### src/rtl/dmem_port_arbiter.sv
// dmem_port_arbiter
//
// Shares the single data-memory port between the CPU M-stage access and a
// burst DMA requester. The CPU always wins the port because the pipeline
// cannot stall on memory; DMA beats are issued only in cycles where the CPU
// is not accessing memory.
//
// Parameters
//   MAX_BURST     largest burst length in words (dma_len == 0 encodes it)
//   STARVE_LIMIT  consecutive blocked BURST cycles before starve_irq is raised
//
// Ports
//   clk, reset                 clock; synchronous active-low reset
//   cpu_addr/wdata/byteen/rd   M-stage command (byteen != 0 means store)
//   cpu_rdata                  load data, always mem_rdata
//   dma_req/addr/len/we/wdata  burst request and current write word
//   dma_gnt                    one-cycle pulse in the first BURST cycle
//   dma_beat                   a DMA beat owns the memory port this cycle
//   dma_rvalid/rdata           read-beat data, one cycle after the beat
//   dma_done                   one-cycle pulse after the last beat
//   mem_addr/wdata/byteen/rd   memory command; read data returns next cycle
//   mem_rdata                  memory read data
//   starve_irq                 starvation flag for one HWInt bit
//
// Optional feature: define ARB_STARVE_IRQ_EN to build the starvation monitor.
// Without it starve_irq is tied to 0 and no counter exists.

module dmem_port_arbiter #(
    parameter int MAX_BURST    = 16,
    parameter int STARVE_LIMIT = 8
) (
    input  logic        clk,
    input  logic        reset,
    input  logic [31:0] cpu_addr,
    input  logic [31:0] cpu_wdata,
    input  logic [3:0]  cpu_byteen,
    input  logic        cpu_rd,
    output logic [31:0] cpu_rdata,
    input  logic        dma_req,
    input  logic [31:0] dma_addr,
    input  logic [4:0]  dma_len,
    input  logic        dma_we,
    input  logic [31:0] dma_wdata,
    output logic        dma_gnt,
    output logic        dma_beat,
    output logic        dma_rvalid,
    output logic [31:0] dma_rdata,
    output logic        dma_done,
    output logic [31:0] mem_addr,
    output logic [31:0] mem_wdata,
    output logic [3:0]  mem_byteen,
    output logic        mem_rd,
    input  logic [31:0] mem_rdata,
    output logic        starve_irq
);

    localparam int REM_W = $clog2(MAX_BURST + 1);

    typedef enum logic [1:0] {
        IDLE  = 2'd0,
        BURST = 2'd1,
        DONE  = 2'd2
    } state_t;

    state_t            state;
    state_t            state_nxt;
    logic [31:0]       addr_q;
    logic [REM_W-1:0]  rem_q;
    logic              we_q;
    logic              gnt_q;
    logic              dma_rd_q;
    logic              cpu_act;
    logic              beat;
    logic              last_beat;
    logic              accept;

    // Word alignment drops the low address bits of the burst start.
    logic unused_addr_lsb;
    assign unused_addr_lsb = ^dma_addr[1:0];

    assign cpu_act   = cpu_rd | (|cpu_byteen);
    assign beat      = (state == BURST) && !cpu_act;
    assign last_beat = beat && (rem_q == REM_W'(1));
    assign accept    = (state == IDLE) && dma_req;

    // ---- state register ----
    always_ff @(posedge clk) begin
        if (!reset) begin
            state <= IDLE;
        end else begin
            state <= state_nxt;
        end
    end

    always_comb begin
        state_nxt = state;
        case (state)
            IDLE:    if (dma_req) state_nxt = BURST;
            BURST:   if (last_beat) state_nxt = DONE;
            DONE:    state_nxt = IDLE;
            default: state_nxt = IDLE;
        endcase
    end

    // ---- burst bookkeeping ----
    always_ff @(posedge clk) begin
        if (!reset) begin
            addr_q   <= 32'd0;
            rem_q    <= '0;
            we_q     <= 1'b0;
            gnt_q    <= 1'b0;
            dma_rd_q <= 1'b0;
        end else begin
            gnt_q    <= accept;
            // Memory returns read data one cycle after mem_rd, so the read
            // flag is delayed by exactly one cycle to qualify dma_rdata.
            dma_rd_q <= beat && !we_q;
            if (accept) begin
                addr_q <= {dma_addr[31:2], 2'b00};
                rem_q  <= (dma_len == 5'd0) ? REM_W'(MAX_BURST) : REM_W'(dma_len);
                we_q   <= dma_we;
            end else if (beat) begin
                addr_q <= addr_q + 32'd4;
                rem_q  <= rem_q - REM_W'(1);
            end
        end
    end

    // ---- memory port mux ----
    always_comb begin
        mem_addr   = cpu_addr;
        mem_wdata  = cpu_wdata;
        mem_byteen = cpu_byteen;
        mem_rd     = cpu_rd;
        if (beat) begin
            mem_addr   = addr_q;
            mem_wdata  = dma_wdata;
            mem_byteen = we_q ? 4'hF : 4'h0;
            mem_rd     = !we_q;
        end
    end

    assign cpu_rdata  = mem_rdata;
    assign dma_rdata  = mem_rdata;
    assign dma_rvalid = dma_rd_q;
    assign dma_gnt    = gnt_q;
    assign dma_beat   = beat;
    assign dma_done   = (state == DONE);

`ifdef ARB_STARVE_IRQ_EN
    localparam int CNT_W = $clog2(STARVE_LIMIT + 1);

    logic [CNT_W-1:0] starve_cnt;
    logic             starve_q;

    // ---- starvation monitor ----
    always_ff @(posedge clk) begin
        if (!reset) begin
            starve_cnt <= '0;
            starve_q   <= 1'b0;
        end else begin
            // Counts only consecutive blocked BURST cycles; any beat or
            // leaving BURST restarts the count.
            if ((state == BURST) && cpu_act) begin
                if (starve_cnt != CNT_W'(STARVE_LIMIT)) begin
                    starve_cnt <= starve_cnt + CNT_W'(1);
                end
            end else begin
                starve_cnt <= '0;
            end
            // The flag is sticky across beats and only drops at burst end.
            if (state == DONE) begin
                starve_q <= 1'b0;
            end else if (starve_cnt == CNT_W'(STARVE_LIMIT)) begin
                starve_q <= 1'b1;
            end
        end
    end

    assign starve_irq = starve_q;
`else
    assign starve_irq = 1'b0;
`endif

endmodule

### config.mk
export PLATFORM = ihp-sg13g2
export DESIGN_NAME = dmem_port_arbiter
export DESIGN_NICKNAME = d
export VERILOG_FILES = /design/src/rtl/dmem_port_arbiter.sv
export SDC_FILE = /design/constraint.sdc
export NUM_CORES = 1
export LEC_CHECK = 0
export BUFFER_PORTS_ARGS = -buffer_cell sg13g2_buf_2
export CAP_MARGIN = 20
export CORE_ASPECT_RATIO = 0.5
export CORE_MARGIN = 25
export CORE_UTILIZATION = 30
export CTS_CLUSTER_DIAMETER = 80
export DETAILED_ROUTE_END_ITERATION = 6
export MAX_ROUTING_LAYER = Metal4
export SLEW_MARGIN = 20
export SYNTH_ARGS = -nofsm -noshare
export SYNTH_HDL_FRONTEND = slang
export SYNTH_SLANG_ARGS = --single-unit
### constraint.sdc
create_clock -name clk -period 2.3 [get_ports clk]
set_input_delay 0.345 -clock clk [delete_from_list [all_inputs] [get_ports clk]]
set_output_delay 0.345 -clock clk [all_outputs]
set_load 0.05 [all_outputs]
== Word-level counts from Yosys, hierarchy flattened ==
Index checks and enable logic that the tools add are counted.

* Input port bits: 174
* Bits in registers: 42

* $add $sub $neg: 2
* Reductions and logical operators: 12
* Bitwise gates (word level): 2
* Muxes and demuxes: 13
* Equality and inequality tests: 5

{| class="wikitable"
|+ Operators by type and width
! operator !! number
|-
| $mux 32 || 4
|-
| $add 32x3->32 const B || 1
|-
| $mux 5 || 3
|-
| $mux 4 || 2
|-
| $eq 5x1->1 const B || 1
|-
| $logic_not 5->1 || 1
|-
| $sub 5x1->5 const B || 1
|-
| $logic_and 1x1->1 || 4
|-
| $mux 2 || 2
|-
| $ne 2x2->1 const B || 2
|-
| $pmux 2 s2 || 1
|-
| $reduce_or 4->1 || 1
|-
| $eq 2x1->1 const B || 1
|-
| $eq 2x2->1 const B || 1
|-
| $logic_not 1->1 || 2
|-
| $logic_not 2->1 || 1
|-
| $reduce_and 2->1 || 1
|-
| $reduce_bool 2->1 || 1
|-
| $reduce_or 2->1 || 1
|-
| $mux 1 || 1
|-
| $not 1->1 || 1
|-
| $or 1x1->1 || 1
|}

== Longest topological paths before layout ==
* Word-level depth: 7
* Depth in mapped cells: 8
* Mapped depth without buffers: 6

== Worst setup path before layout ==
OpenSTA, ideal clock, no wires.

* Kind: input -> output
* Start point: input port cpu_byteen[3]
* End point: output port mem_wdata[26]
* Data arrival time: 1.428 ns
* Setup slack: 0.527 ns
* Stages: 7
* Data required time: 1.955 ns
* Path through: nor4_2 nand3_1 buf_4 inv_2 buf_2 buf_2 mux2_1

* Word-level cells in the longest chain between the ends: 5

{| class="wikitable"
|+ RTL lines
! what !! RTL line !! text
|-
| start: declaration || 36 || <nowiki>input logic [3:0] cpu_byteen,</nowiki>
|-
| $reduce_or 4->1 || 81 || <nowiki>assign cpu_act = cpu_rd | (|cpu_byteen);</nowiki>
|-
| $or 1x1->1 || 81 ||
|-
| $logic_not 1->1 || 82 || <nowiki>assign beat = (state == BURST) && !cpu_act;</nowiki>
|-
| $logic_and 1x1->1 || 82 ||
|-
| via dma_beat || 45 || <nowiki>output logic dma_beat,</nowiki>
|-
| $mux 32 || 135 || <nowiki>if (beat) begin</nowiki>
|-
| end: declaration || 50 || <nowiki>output logic [31:0] mem_wdata,</nowiki>
|}

The timed path passes the listed nets, and every way through them passes these cells.

== Worst setup path in the final report ==
* Start point: input port cpu_byteen[3]
* End point: output port mem_addr[16]

* Word-level cells in the longest chain between the ends: 5

{| class="wikitable"
|+ RTL lines
! what !! RTL line !! text
|-
| $reduce_or 4->1 || 81 ||
|-
| $or 1x1->1 || 81 ||
|-
| $logic_not 1->1 || 82 ||
|-
| $logic_and 1x1->1 || 82 ||
|-
| $mux 32 || 135 ||
|-
| end: declaration || 49 || <nowiki>output logic [31:0] mem_addr,</nowiki>
|}

Every way passes these cells.

==> results.toml <==
[floorplanning]
taps = 0
num_io_pins = 312
rows = 26
core-area_um2 = 20000
fp.dieH_um = 152
die_area_um2 = 38800
start_util_pct = 31.4
die_w_um = 255

[cells_and_area]
synthToLayoutAreaGrowth_pct = 30.9
num_antenna_cells = 0
fill_cells = 1309
drive_gt1_share_pct = 35.1
fin_nets = 837

[clocking]
post_cts.repair.setup_buffers = 0
cts.path.max_buffers = 2
postCtsHoldBufs = 0
h-tree-depth = 3
post_cts_resized = 0
clock_latency_ns = 0.17
numCtsBuffers = 9
clk_pin_slew_worst_paths_ns = 0.03
clock_sinks = 40
clockRootBuffer = "buf_8"
cts_tree = "done"

[timing]
rsz0062_at_grt = "false"
finalHoldViolCount = 0
skew_ns = 0.00284
period_needed_ns = 1.91
drv_slew = 0
fmax_ghz = 0.523
tns_ns = 0
relSlewSlack_pct = 84.1
min_period_over_period_pct = 83.1
setup_violations = 0
worst_pin_slew_ns = 0.399
setup_slack_ns = 0.388
drv_fanout = 0

[synth]
yosys_warnings = 1
synth_compound_area_share_pct = 13.6
synth_area_per_cell_um2 = 13.7
synthesis.area_um2 = 6290
synth_cell_types = 30
synthSimpleGateAreaFrac_pct = 22.2
yosysSeqAreaShare_pct = 31.2
synth_comb_area_leader = "simple AND/OR/NAND/NOR gates"
synthFlopType = "dfrbpq_1"
syn-instance-count = 460
ys_ff_latch = 40
synth-xor-area-share_pct = 2.77
synth.mux.area_fraction_pct = 16.2

[flow_run]
drv_cap = 0

[placement]
gp_congestion = 0.716
dp_hpwl_mm = 17.8
io_buffers = 212
pre_cts_ws_ns = 0.366

[routing]
drc = 0
finalWirelength_mm = 20.4
num_vias = 3804
drt_first_pass_iters = 4
final_antenna_net_count = 0
avgViaCountPerCell = 5.75
wl_per_cell_um = 30.9
drt_iter0_drc = 220

[worst_setup_path]
crit_path_end_kind = "primary output"
critPathMaxFanout = 7
reg2reg_to = "addr_q[28]"
cp-start-kind = "input pin"
critPathArrivalTime_ns = 1.57
endpoint = "mem_addr[16]"
critical_path_class = "in -> out"
worstReg2RegStart = "addr_q[3]"
rrSetupSlack_ns = 0.64
crit_path_start = "cpu_byteen[3]"
required_ns = 1.96
worstRegToRegCells = 5

[grt]
grt_pass1_wl_mm = 29.4
grt_usage_pct = 9.25
grt_max_degree = 9
antenna_found_initial = 0
overflow = 0
first_global_vias = 3778

[hold_path]
hold_path.class = "reg -> reg"

[pwr]
power_mw = 1.89
leakage_nw = 773
p_per_area_nw_per_um2 = 229
peakVddDrop_mv = 2.56

[outcome]
status = "finished, final reports clean"
-- registers in the layout (all words and copies together), names as in the netlist --
signal,flops
state,2
addr_q,30
we_q,1
dma_gnt,1
dma_rvalid,1
rem_q,5
-- worst min-delay path by stage --
stage / startpoint / to / slack, ns / depth (start not counted)
6_report: we_q / dma_rvalid / 0.30 / 1
5_1_grt: we_q / dma_rvalid / 0.31 / 1
4_1_cts: we_q / dma_rvalid / 0.30 / 1
3_5_place_dp: we_q / dma_rvalid / 0.29 / 1
3_3_place_gp: we_q / dma_rvalid / 0.29 / 1
2_1_floorplan: we_q / dma_rvalid / 0.27 / 1
-- power by group --
part	internal, mW	switching [mW]
Sequential	0.993	0.0306
Combinational	0.160	0.232
Clock	0.287	0.185
Total	1.44	0.448
-- cell usage in the layout (no fill, tap or decap) --
master    count
a221oi_1      8
dfrbpq_1     40
xor2_1        7
o21ai_1      32
xnor2_1       5
nand3_1      21
a21o_1        2
buf_8         9
and2_1       13
buf_2       217
and4_1        8
tiehi        40
and3_1        5
buf_1        34
nand4_1      11
tielo         1
a22oi_1       9
mux2_1       56
nor4_2        4
buf_4         1
nor2_1       26
nor4_1        5
or4_1         2
a21oi_1      36
nand2_1      28
nor2b_1       2
inv_2         1
nand2b_1      8
nor3_1       15
inv_1        15
-- cells in the mapped netlist (5+ instances only) --
cell | number | area share (%)
mux2_1 | 56 | 16
nor4_1 | 5 | 0.87
a21oi_1 | 36 | 5.2
inv_1 | 15 | 1.3
and4_1 | 8 | 1.8
xnor2_1 | 5 | 1.2
nor2_1 | 26 | 3.0
buf_1 | 84 | 9.7
and2_1 | 13 | 1.9
nor3_1 | 15 | 2.2
nand3_1 | 21 | 3.0
and3_1 | 5 | 1.0
dfrbpq_1 | 40 | 31
nand2b_1 | 8 | 1.2
buf_2 | 10 | 1.4
xor2_1 | 7 | 1.6
o21ai_1 | 32 | 4.6
nand4_1 | 11 | 1.9
a221oi_1 | 8 | 1.8
nand2_1 | 28 | 3.2
a22oi_1 | 9 | 1.6
-- per-layer routing --
metal,wire length [um],vias to the layer above,part of all wire [%],track usage [%]
Metal5,0,-,0,-
Metal4,598,0,2.9,0.134
Metal3,6940,80,34,8.22
Metal2,12900,1778,63,19.7
Metal1,-,1946,-,-
-- cell type report --
class	count	area (um^2)	share of cell area, %
multi-input cells	303	3440	41.8
repair buffers	252	2230	27.1
flip-flops and latches	40	1960	23.8
tie cells	41	298	3.61
clock buffers	9	212	2.58
inverters	16	88.9	1.08
-- worst max-delay path, stage by stage --
cell and delay [ns]:
buf_2 0.07, nor4_2 0.18, nand3_1 0.16, buf_1 0.17, buf_1 0.18, buf_1 0.16, mux2_1 0.16, buf_2 0.15
-- cell families (layout without fill, tap and decap cells) --
| group | count (synthesis) | in the layout |
|---|---|---|
| flops | 40 | 40 |
| buf+inv | 115 | 277 |
| simple gates | 148 | 148 |
| other cells | 2 | 41 |
| mux | 56 | 56 |
| compound gates | 87 | 87 |
| xor+xnor | 12 | 12 |
-- per-stage QoR --
stage	instances	util [%]	cell area, um^2	hold slack [ns]
after floorplan	499	-	6570	0.267
after global placement	652	40.0	8020	0.294
after detailed placement	652	40.0	8020	0.292
after CTS	661	41.1	8230	0.300
after global routing	661	41.1	8230	0.310
final	661	41.1	8230	0.298
Power figures use the tool's default switching activity.
